==> src/rtl/if_id_pipe_reg_if.sv <==
// Handshake and decoded-field bundle between fetch, the IF/ID register and decode.
// The master side is the upstream/downstream environment; the slave side is the pipe register.
interface if_id_pipe_reg_if #(
    parameter int unsigned INSTR_W = 8,
    parameter int unsigned OP_W    = 2,
    parameter int unsigned RD_W    = 3,
    parameter int unsigned RS_W    = 3
);
    logic               in_valid;
    logic               in_ready;
    logic [INSTR_W-1:0] instr_code;
    logic               out_valid;
    logic               out_ready;
    logic [OP_W-1:0]    opcode;
    logic [RD_W-1:0]    rd;
    logic [RS_W-1:0]    rs;

    modport master (
        output in_valid,
        output instr_code,
        output out_ready,
        input  in_ready,
        input  out_valid,
        input  opcode,
        input  rd,
        input  rs
    );

    modport slave (
        input  in_valid,
        input  instr_code,
        input  out_ready,
        output in_ready,
        output out_valid,
        output opcode,
        output rd,
        output rs
    );
endinterface

==> src/rtl/if_id_pipe_reg.sv <==
// IF/ID pipeline register with decoded opcode/rd/rs outputs and a saturating flush counter.
// Define IF_ID_SKID_EN for a two-entry skid buffer with registered in_ready.
module if_id_pipe_reg #(
    parameter int unsigned     INSTR_W = 8,
    parameter int unsigned     OP_W    = 2,
    parameter int unsigned     RD_W    = 3,
    parameter int unsigned     RS_W    = 3,
    parameter logic [OP_W-1:0] NOP_OP  = 2'b10,
    parameter int unsigned     CNT_W   = 8
) (
    input  logic             clk,
    input  logic             rst_n,
    input  logic             flush,
    if_id_pipe_reg_if.slave  bus,
    output logic [CNT_W-1:0] flush_cnt
);

    if (OP_W + RD_W + RS_W != INSTR_W) begin : g_bad_field_widths
        $error("if_id_pipe_reg: OP_W + RD_W + RS_W must equal INSTR_W");
    end

    typedef enum logic [1:0] {
        StEmpty,
        StOne,
        StTwo
    } state_e;

    state_e             state_q, state_d;
    logic [INSTR_W-1:0] head_q, head_d;
    logic [CNT_W-1:0]   flush_cnt_q, flush_cnt_d;
    logic               out_valid;
    logic               in_fire;
    logic               out_fire;

    assign out_valid = (state_q != StEmpty);
    assign out_fire  = out_valid & bus.out_ready;
    assign in_fire   = bus.in_valid & bus.in_ready;

`ifdef IF_ID_SKID_EN
    logic [INSTR_W-1:0] skid_q, skid_d;
    logic               in_ready_q;

    always_comb begin
        state_d = state_q;
        head_d  = head_q;
        skid_d  = skid_q;
        if (flush) begin
            // Flush wins over any transfer; a word accepted this cycle is dropped.
            state_d = StEmpty;
        end else begin
            unique case (state_q)
                StEmpty: begin
                    if (in_fire) begin
                        state_d = StOne;
                        head_d  = bus.instr_code;
                    end
                end
                StOne: begin
                    if (in_fire && out_fire) begin
                        head_d = bus.instr_code;
                    end else if (in_fire) begin
                        state_d = StTwo;
                        skid_d  = bus.instr_code;
                    end else if (out_fire) begin
                        state_d = StEmpty;
                    end
                end
                StTwo: begin
                    if (out_fire) begin
                        state_d = StOne;
                        head_d  = skid_q;
                    end
                end
                default: state_d = StEmpty;
            endcase
        end
    end

    always_ff @(posedge clk or negedge rst_n) begin
        if (!rst_n) begin
            skid_q     <= '0;
            in_ready_q <= 1'b1;
        end else begin
            skid_q     <= skid_d;
            // Registered so that in_ready has no combinational path from out_ready.
            in_ready_q <= (state_d != StTwo);
        end
    end

    assign bus.in_ready = in_ready_q;
`else
    always_comb begin
        state_d = state_q;
        head_d  = head_q;
        if (flush) begin
            state_d = StEmpty;
        end else begin
            unique case (state_q)
                StEmpty: begin
                    if (in_fire) begin
                        state_d = StOne;
                        head_d  = bus.instr_code;
                    end
                end
                StOne: begin
                    // With a single entry, in_fire here implies out_fire.
                    if (in_fire) begin
                        head_d = bus.instr_code;
                    end else if (out_fire) begin
                        state_d = StEmpty;
                    end
                end
                default: state_d = StEmpty;
            endcase
        end
    end

    assign bus.in_ready = bus.out_ready | ~out_valid;
`endif

    always_comb begin
        flush_cnt_d = flush_cnt_q;
        if (flush && (flush_cnt_q != {CNT_W{1'b1}})) begin
            flush_cnt_d = flush_cnt_q + CNT_W'(1);
        end
    end

    always_ff @(posedge clk or negedge rst_n) begin
        if (!rst_n) begin
            state_q     <= StEmpty;
            head_q      <= '0;
            flush_cnt_q <= '0;
        end else begin
            state_q     <= state_d;
            head_q      <= head_d;
            flush_cnt_q <= flush_cnt_d;
        end
    end

    // Bubble fields are forced whenever the register is empty, including during reset.
    always_comb begin
        bus.opcode = NOP_OP;
        bus.rd     = '0;
        bus.rs     = '0;
        if (out_valid) begin
            bus.opcode = head_q[INSTR_W-1 -: OP_W];
            bus.rd     = head_q[INSTR_W-OP_W-1 -: RD_W];
            bus.rs     = head_q[RS_W-1:0];
        end
    end

    assign bus.out_valid = out_valid;
    assign flush_cnt     = flush_cnt_q;

    a_head_stable_on_stall: assert property (
        @(posedge clk) disable iff (!rst_n)
        (out_valid && !bus.out_ready && !flush) |=> $stable(head_q)
    );

endmodule

==> src/flat_wrapper.sv <==
// flat-port wrapper written by rule: the top's interface ports become plain ports
module if_id_pipe_reg_flat 
#(
    parameter int unsigned     INSTR_W = 8,
    parameter int unsigned     OP_W    = 2,
    parameter int unsigned     RD_W    = 3,
    parameter int unsigned     RS_W    = 3,
    parameter logic [OP_W-1:0] NOP_OP  = 2'b10,
    parameter int unsigned     CNT_W   = 8
)
  (clk, rst_n, flush, flush_cnt, bus_in_valid, bus_instr_code, bus_out_ready, bus_in_ready, bus_out_valid, bus_opcode, bus_rd, bus_rs);
  if_id_pipe_reg_if #(.INSTR_W(INSTR_W), .OP_W(OP_W), .RD_W(RD_W), .RS_W(RS_W)) bus_i ();
  input  logic clk;
  input  logic rst_n;
  input  logic flush;
  output logic [CNT_W-1:0] flush_cnt;
  input wire logic [$bits(bus_i.in_valid)-1:0] bus_in_valid;
  input wire logic [$bits(bus_i.instr_code)-1:0] bus_instr_code;
  input wire logic [$bits(bus_i.out_ready)-1:0] bus_out_ready;
  output wire logic [$bits(bus_i.in_ready)-1:0] bus_in_ready;
  output wire logic [$bits(bus_i.out_valid)-1:0] bus_out_valid;
  output wire logic [$bits(bus_i.opcode)-1:0] bus_opcode;
  output wire logic [$bits(bus_i.rd)-1:0] bus_rd;
  output wire logic [$bits(bus_i.rs)-1:0] bus_rs;
  assign bus_i.in_valid = bus_in_valid;
  assign bus_i.instr_code = bus_instr_code;
  assign bus_i.out_ready = bus_out_ready;
  assign bus_in_ready = bus_i.in_ready;
  assign bus_out_valid = bus_i.out_valid;
  assign bus_opcode = bus_i.opcode;
  assign bus_rd = bus_i.rd;
  assign bus_rs = bus_i.rs;
  if_id_pipe_reg #(.INSTR_W(INSTR_W), .OP_W(OP_W), .RD_W(RD_W), .RS_W(RS_W), .NOP_OP(NOP_OP), .CNT_W(CNT_W)) u_core (.clk(clk), .rst_n(rst_n), .flush(flush), .bus(bus_i), .flush_cnt(flush_cnt));
endmodule
==> config.mk <==
export PLATFORM = asap7
export DESIGN_NAME = if_id_pipe_reg_flat
export DESIGN_NICKNAME = d
export VERILOG_FILES = /design/src/rtl/if_id_pipe_reg_if.sv /design/src/rtl/if_id_pipe_reg.sv /design/src/flat_wrapper.sv
export SDC_FILE = /design/constraint.sdc
export NUM_CORES = 1
export LEC_CHECK = 0
export ABC_AREA = 0
export BUFFER_PORTS_ARGS = -buffer_cell BUFx2_ASAP7_75t_R
export CORE_UTILIZATION = 45
export CORNER = TC
export CTS_CLUSTER_SIZE = 16
export DETAILED_ROUTE_END_ITERATION = 10
export MAX_ROUTING_LAYER = M5
export PLACE_DENSITY = 0.83
export SLEW_MARGIN = 25
export SYNTH_ARGS = -nofsm -noshare
export SYNTH_HDL_FRONTEND = slang
export SYNTH_SLANG_ARGS = --single-unit
==> constraint.sdc <==
# times in ps, capacitances in fF
create_clock -name clk -period 445 [get_ports clk]
set_clock_uncertainty 5 [all_clocks]
set_input_delay 66.75 -clock clk [delete_from_list [all_inputs] [get_ports clk]]
set_output_delay 66.75 -clock clk [all_outputs]
set_load 2 [all_outputs]
==> metrics.txt, run 1 <==
first-pass GRT wire length=442 µm; TritonCTS Buffers=3; DRT Pass-1 Iters=2; fin. max-slew vios=0; FMAX=roughly 3300 MHz; worst r2r path cells=3; Reg power frac=approximately 45%; clock network power share=13.3%; Clock Pin Slew Worst Setup and Hold Paths=approximately 30 ps; Setup CP Type=reg2out; max_cap viols=0; CTS Sinks=17; final hold violation count=0; Simple-Gate Fraction of Synth Area=22.7%; P_int=slightly above 0.1 mW; main combinational cell family by area after synthesis=simple AND/OR/NAND/NOR gates; Buffers on Ports=30; Yosys cell types=23; relative slew slack=roughly 64%; syn avg cell area=roughly 0.14 µm²; TritonCTS clock tree=built; setup TNS=0 ps; worst-case clock buffer depth=2; htree depth=1; P_sw=around 0.068 mW; share of layout cells above drive strength 1=between 30% and 40%; largest net degree at the start of global routing=18; latest clock arrival within the worst-skew pair=~44 ps; GPL Wtd Cong=between 0.5 and 0.6; core area=between 20 and 30 µm²; WL/cell=between 1 and 1.5 µm; Post-CTS Setup Bufs=0; height of the die=about 7.5 µm; DR vias/cell=around 5.6; min Tclk post-route=304 ps; M4 wire length=21 µm; area leader, netlist=DFFASRHQNx1; DP Worst Slack=roughly 190 ps; fillers=around 160; Initial Util=about half; top post-synthesis cells by area=DFFASRHQNx1, NOR2x1, AND4x1, AO21x1, INVx1; Synth-to-Final Area Change=27.5%; M3 Routed Length=around 130 µm; die span in x=~7.5 µm; post-detail-place hpwl=between 200 and 250 µm; Power Total=0.170 mW; post-synthesis register bit count=17; CTS Hold Buffers Added=0; Starting DRT DRC Count=25; die area=roughly 56 µm²; worst-path maximum fanout=9; Routed M2 length=100 µm; number of global-route vias before repair=around 1000; Power Density=between 9000 and 10000 mW/mm²; final setup violation count=0; final WL=260 µm; # DRC=0; worst hold path type=in2async; Routed Antenna Nets=0; CP Capture Type=output port; Worst Path Arrival=roughly 230 ps; WP data required=roughly 370 ps; vias=around 1000; num rows=19; Sw Ratio=between 40% and 50%; IO Count=31; Tcrit/Tclk final=between 60% and 70%; Post-Synthesis Cells=97; cell area after synthesis=around 14 µm²; Final Cell Area=about 17 µm²; Leak=roughly 10 nW; ant diodes=0; min setup slack post-route=roughly 140 ps; Peak VDD IR=3660 µV; crit start category=flip-flop; status=complete, no violations; top cell type's share of synthesized area=around 48%; total global-route track usage=just under 8%; placed inst area=between 15 and 20 µm²; adder-cell share of the synthesized area=0%; worst-margin pin slew=roughly 120 ps; yosys warns=1; final hold slack=20.5 ps; combinational share of power=a little over two fifths; XOR/XNOR share of the synthesized area=0%; Seq/Total Area, Yosys=a little under half; RSZ-0062 raised after global routing=no; total gr overflow=0; Final nets=156; compound-cell area share of the yosys netlist=18.5%; root buf cell=BUFx2; cts repair resizes=0
## registers in the layout (all words and copies together), names as in the netlist
signal	cells
u_core.head_q	8
u_core.state_q	1
u_core.flush_cnt	8
## metrics by stage
stage	instances	util (%)
after floorplan	113	-
after global placement	176	61.1
after detailed placement	176	61.1
after CTS	180	62.2
after global routing	180	62.2
final	180	62.2
## cell usage in the layout, fill, tap and decap left out, types with 2 or more instances in the layout
cell type    netlist  final
TIEHIx1            1     17
AOI21x1            6      6
OA21x2             4      4
AO21x1            10     10
AND4x1             9      9
INVx1             19     19
BUFx2              1     34
OR4x1              4      4
NAND2x1            2      2
DFFASRHQNx1       17     17
NOR2x1            11     11
## synthesized netlist by cell type, drive strengths merged
master     number
INV            20
DFFASRHQN      17
NOR2           12
AO21           10
AND4            9
AOI21           6
BUF             5
OA21            4
OR4             4
NAND2           2
AND2            1
AND5            1
AOI211          1
NOR3            1
OA211           1
OA31            1
OR3             1
TIEHI           1
## cells by family after synthesis
| family | Yosys count |
|---|---|
| AOI/OAI and AO/OA | 23 |
| DFF | 17 |
| other | 1 |
| buffers and inverters | 25 |
| and+or+nand+nor | 31 |
## layer usage
layer,share of wire [%],global-route usage (%)
M4,8.1,1.88
M6,0,-
M3,48,12.1
M2,38,12.1
M5,4.6,2.66
M7,0,-
## final cells by class
| type | count | area, µm² | area share (%) |
|---|---|---|---|
| multi-input combinational | 54 | 5.55 | 32.3 |
| sequential | 17 | 6.44 | 37.4 |
| timing repair buffer | 30 | 2.19 | 12.7 |
| tap | 38 | 1.11 | 6.44 |
| clock buffer | 4 | 0.292 | 1.69 |
| inverter | 20 | 0.889 | 5.17 |
| tie | 17 | 0.744 | 4.32 |
## critical path, cell delays in order, from the launching register on
cell and delay (ps):
DFFASRHQNx1 105, NOR2x2 31, INVx2 25, BUFx2 27
## path summary, 6_finish.rpt
path	slack, ps	to	start
worst min-delay path	21	u_core.flush_cnt[3]	rst_n
worst max-delay path	141	bus_in_ready	u_core.state_q[0]
min in group clk	47	u_core.head_q[7]	bus_instr_code[7]
max in group asynchronous	392	u_core.head_q[2]	rst_n
worst max register to register	209	u_core.flush_cnt[6]	u_core.flush_cnt[0]
worst min register to register	52	u_core.head_q[4]	u_core.head_q[4]
## power groups by stage
stage,Sequential [mW],Clock (mW),Combinational (mW)
after CTS,0.0760,0.0231,0.0718
after floorplan,0.0725,0,0.0597
after detailed placement,0.0772,0,0.0714
final,0.0761,0.0226,0.0714
after global routing,0.0771,0.0244,0.0750
after global placement,0.0764,0,0.0707
No activity file was read; power rests on OpenSTA's default activity.
==> run 2, diff against run 1 <==
==> constraint.sdc (replaced) <==
# times in ps, capacitances in fF
create_clock -name clk -period 280 [get_ports clk]
set_clock_uncertainty 5 [all_clocks]
set_input_delay 42 -clock clk [delete_from_list [all_inputs] [get_ports clk]]
set_output_delay 42 -clock clk [all_outputs]
set_load 2 [all_outputs]
==> run 2 against run 1 <==
Flip-flop and latch count unchanged. Combinational power grew 61%. Core utilization is 0.58 points higher. Setup slack lost 130 ps. Non-clock buffer count rose by 2. Routed wire length is 2.7% higher. Highest routed layer unchanged.
==> metrics.txt, run 2 (synthesized netlist as in run 1, its figures left out) <==
worst-path maximum fanout=9 (unchanged); share of layout cells above drive strength 1=31.3% (+0.97 points); Final Cell Area=17.4 µm² (+0.93%); core area=27.7 µm² (unchanged); Sw Ratio=40.5% (+0.20 points); min Tclk post-route=270 ps; DR vias/cell=5.73 (+2.3%); Power Total=0.272 mW (+60%); htree depth=1 (unchanged); Layout Cells excl Fill=182 (+1.1%); setup TNS=0 ps (unchanged); TritonCTS Buffers=3 (unchanged); worst-margin pin slew=121 ps (+4.65 ps); DP Worst Slack=49.0 ps (-143 ps); WP data required=233 ps (-140 ps); WL/cell=1.47 µm (+1.6%); CTS Sinks=17 (unchanged); largest net degree at the start of global routing=18 (unchanged); Post-CTS Setup Bufs=0 (unchanged); P_int=0.162 mW (+59%); Starting DRT DRC Count=37 (+48%); Final nets=158 (+1.3%); most frequent cells in the layout=BUFx2, INVx1, DFFASRHQNx1, TIEHIx1, NOR2x1; post-detail-place hpwl=209 µm (+2.6%); total global-route track usage=8.12% (+0.42 points); height of the die=7.48 µm (unchanged); die area=55.9 µm² (unchanged); RSZ-0062 raised after global routing=no; most common cell after layout, fill and taps aside=BUFx2; P_sw=0.110 mW (+61%); area of the multi-input gates=5.55 µm² (unchanged); M4 wire length=23 µm (+9.5%); TritonCTS clock tree=built; FMAX=3700 MHz; vias=1042 (+3.5%); num rows=19 (unchanged); total gr overflow=0 (unchanged); combinational share of power=42.5% (+0.5 points); final hold violation count=0 (unchanged); M3 Routed Length=130 µm (+3.2%); Synth-to-Final Area Change=28.7%; fillers=159 (+2.6%); Leak=10.5 nW (+1.8%); relative slew slack=62.3% (-1.5 points); DRT Pass-1 Iters=2 (unchanged); CP Capture Type=output port; Routed M2 length=98 µm (-2.0%); min setup slack post-route=9.60 ps (-132 ps); Reg power frac=44.1% (-0.6 points); Initial Util=48.7% (unchanged); die span in x=7.48 µm (unchanged); GPL Wtd Cong=0.570 (-0.40%); final WL=267 µm (+2.7%); # DRC=0 (unchanged); Clock Pin Slew Worst Setup and Hold Paths=29 ps (about the same); Peak VDD IR=5500 µV (+50%); root buf cell=BUFx2; Core Util, Final=62.7% (+0.58 points); Placed Cells=177 (+0.57%); sequential standard cell area=6.44 µm² (unchanged); max_cap viols=0 (unchanged); worst-case clock buffer depth=2 (unchanged); status=complete, no violations; fin. max-slew vios=0 (unchanged); IO Count=31 (unchanged); Tcrit/Tclk final=between 90% and 100%; final hold slack=9.84 ps (-10.7 ps); clock network power share=13.4% (about the same); worst hold path type=in2async; Buffers on Ports=30 (unchanged); final setup violation count=0 (unchanged); crit start category=flip-flop; placed inst area=17.0 µm² (+0.52%); ant diodes=0 (unchanged); reg2reg setup slack=46 ps (-163 ps); Setup CP Type=reg2out; latest clock arrival within the worst-skew pair=45 ps (about the same); Power Density=15600 mW/mm² (+58%); first-pass GRT wire length=461 µm (+4.3%); Routed Antenna Nets=0 (unchanged); number of global-route vias before repair=1041 (+0.19%); Worst Path Arrival=223 ps (-9 ps)
[run 2: cell count changes in the layout (fill, tap and decap cells not counted)]
cell   change
BUFx3      +1
BUFx2      +1
[run 2: power by group through the flow]
| stage | clock network, mW | registers, mW | logic, mW |
|---|---|---|---|
| floorplan | 0 | 0.115 | 0.0950 |
| global placement | 0 | 0.121 | 0.113 |
| detailed placement | 0 | 0.122 | 0.115 |
| CTS | 0.0369 | 0.120 | 0.116 |
| global route | 0.0395 | 0.122 | 0.121 |
| finish | 0.0365 | 0.120 | 0.115 |
[run 2: worst max-delay path, cell delays in order, from the launching register on]
cell and delay (ps):
DFFASRHQNx1 96, NOR2x2 29, INVx2 25, BUFx2 28
[run 2: final cells by class]
cell class              count  area share, %
clock buffers               4           1.68
inverters                  20           5.12
multi-input cells          54           32.0
flip-flops and latches     17           37.1
well taps                  38           6.38
tie cells                  17           4.28
repair buffers             32           13.5
[run 2: worst paths after layout]
path	startpoint	to	cells past startpoint
min reg2reg	u_core.head_q[4]	u_core.head_q[4]	1
max in group asynchronous	rst_n	u_core.head_q[3]	2
max	u_core.state_q[0]	bus_in_ready	3
min in group clk	bus_instr_code[5]	u_core.head_q[5]	3
min	rst_n	u_core.flush_cnt[2]	2
max reg2reg	u_core.flush_cnt[0]	u_core.flush_cnt[6]	3
[run 2: what timing repair did]
item                                    CTS  global route
endpoints found under the hold margin    17             0
endpoints found under the setup margin    0             0
gates resized for setup                   0             0
hold buffers                              1             0
[run 2: metal layers]
layer	GRT usage, %	share of wire [%]	up-vias
M5	3.40	5.2	0
M2	13.4	37	540
M3	12.3	49	88
M1	-	-	398
M6	-	0	0
M4	1.45	8.6	16
M7	-	0	-
==> run 3, diff against run 2 <==
--- a/config.mk
+++ b/config.mk
@@ -7,12 +7,12 @@
 export LEC_CHECK = 0
 export ABC_AREA = 0
 export BUFFER_PORTS_ARGS = -buffer_cell BUFx2_ASAP7_75t_R
-export CORE_UTILIZATION = 45
+export CORE_UTILIZATION = 51
 export CORNER = TC
 export CTS_CLUSTER_SIZE = 16
 export DETAILED_ROUTE_END_ITERATION = 10
 export MAX_ROUTING_LAYER = M5
-export PLACE_DENSITY = 0.83
+export PLACE_DENSITY = 0.9
 export SLEW_MARGIN = 25
 export SYNTH_ARGS = -nofsm -noshare
 export SYNTH_HDL_FRONTEND = slang
==> run 3 against run 2 <==
Count of clock-buffer cells in the layout did not move. Core utilization rose by 8.0 points. Sequential share of layout area fell by 0.15 points. Clock power rose by 34%. First-iteration DRC count fell by 68%. Critical path depth did not move. Flip-flop and latch count did not move. Die area fell by 8.7%. Critical path type unchanged. Largest cell class unchanged.
==> metrics.txt, run 3 (synthesized netlist as in run 1, its figures left out) <==
cts repair resizes=0 (unchanged); htree depth=1 (unchanged); FMAX=3760 MHz (+1.5%); WL/cell=1.52 µm (+3.4%); Starting DRT DRC Count=12 (-68%); Power Density=16300 mW/mm² (+4.4%); core area=24.7 µm² (-11%); CP Capture Type=output port; Leak=10.8 nW (+2.3%); die span in x=7.15 µm (-4.4%); crit start category=flip-flop; total global-route track usage=9.19% (+1.1 points); DRT Pass-1 Iters=3 (+1); setup TNS=0 ps (unchanged); post-detail-place hpwl=220 µm (+5.2%); Critical Path Source=u_core.state_q[0]; max_cap viols=0 (unchanged); GRT busiest layer=M3; vias=1031 (-1.1%); num rows=18 (-1); Initial Util=54.7% (+6.0 points); largest net degree at the start of global routing=18 (unchanged); M3 Usage GRT=14.8% (+2.5 points); Post-CTS Setup Bufs=0 (unchanged); RR Startpoint=u_core.flush_cnt[3]; Routed Antenna Nets=0 (unchanged); relative slew slack=63.3% (+0.91 points); Placed Cells=175 (-1.1%); most common cell after layout, fill and taps aside=BUFx2; Clock Pin Slew Worst Setup and Hold Paths=31 ps (about the same); Buffers on Ports=30 (unchanged); TritonCTS clock tree=built; Synth-to-Final Area Change=29.3%; # DRC=0 (unchanged); root buf cell=BUFx2; number of global-route vias before repair=997 (-4.2%); Peak VDD IR=5070 µV (-7.7%); ant diodes=0 (unchanged); total gr overflow=0 (unchanged); height of the die=7.15 µm (-4.4%); fin. max-slew vios=0 (unchanged); min Tclk post-route=266 ps (-4.10 ps); worst hold path type=in2async; M2 Use GR=12.8% (-0.60 points); Tcrit/Tclk final=95.1% (-1.5 points); most frequent cells in the layout=BUFx2, INVx1, DFFASRHQNx1, TIEHIx1, NOR2x1; CTS Sinks=17 (unchanged); TritonCTS Buffers=3 (unchanged); CTS Hold Buffers Added=1 (unchanged); final setup violation count=0 (unchanged); Final nets=158 (unchanged); die area=51.1 µm² (-8.7%); Power Total=0.285 mW (+4.8%); worst-margin pin slew=118 ps (-2.91 ps); worst-case clock buffer depth=2 (unchanged); share of layout cells above drive strength 1=31.3% (unchanged); GR Util M4=2.48% (+1.0 points); WP data required=233 ps (about the same); fillers=124 (-22%); latest clock arrival within the worst-skew pair=46 ps (about the same); final hold violation count=0 (unchanged); IO Count=31 (unchanged); Worst Path Arrival=219 ps (-4 ps); status=complete, no violations; GPL Wtd Cong=0.533 (-6.5%); worst-path maximum fanout=9 (unchanged); Setup CP Type=reg2out; Layout Cells excl Fill=180 (-1.1%); DR vias/cell=5.73 (about the same); first-pass GRT wire length=445 µm (-3.5%); RSZ-0062 raised after global routing=no; final WL=273 µm (+2.2%)
[run 3: layout make-up]
class | count | area (µm²) | area share (%)
inverters | 20 | 0.889 | 5.10
repair buffers | 32 | 2.35 | 13.5
clock buffers | 4 | 0.423 | 2.42
flip-flops and latches | 17 | 6.44 | 36.9
tie cells | 17 | 0.744 | 4.26
well taps | 36 | 1.05 | 6.02
multi-input cells | 54 | 5.55 | 31.8
[run 3: worst paths after layout]
kind | endpoint | cells after the start | slack (ps)
worst min register to register | u_core.head_q[4] | 1 | 55
worst max-delay path | bus_in_ready | 3 | 14
worst min-delay path | u_core.head_q[4] | 2 | 8
max in group asynchronous | u_core.head_q[0] | 2 | 240
min in group clk | u_core.head_q[5] | 3 | 18
worst max register to register | u_core.flush_cnt[6] | 3 | 49
[run 3: through the flow]
step / instance area, µm² / worst slack, ps / utilization [%] / hold slack (ps)
detailed placement: 17.0 / 48.4 / 68.7 / 48.3
floorplan: 14.2 / 60.3 / - / 15.8
global placement: 17.0 / 53.1 / 68.7 / 48.0
CTS: 17.5 / 14.6 / 70.7 / 8.06
global route: 17.5 / 5.35 / 70.7 / 8.83
finish: 17.5 / 13.7 / 70.7 / 8.44
[run 3: worst max-delay path, stage by stage (launching register included)]
cell	delay (ps)
DFFASRHQNx1	92
NOR2x2	27
INVx2	25
BUFx2	29
[run 3: report_power, final]
part           internal, mW  total [mW]  switching [mW]
registers            0.0936       0.120          0.0264
clock network        0.0260      0.0490          0.0231
logic                0.0537       0.116          0.0622
total                 0.173       0.285           0.112
[run 3: routing by layer]
layer	part of all wire (%)	wire length, µm
M5	9.2	25
M7	0	0
M2	30	81
M3	52	143
M4	8.4	23
M6	0	0
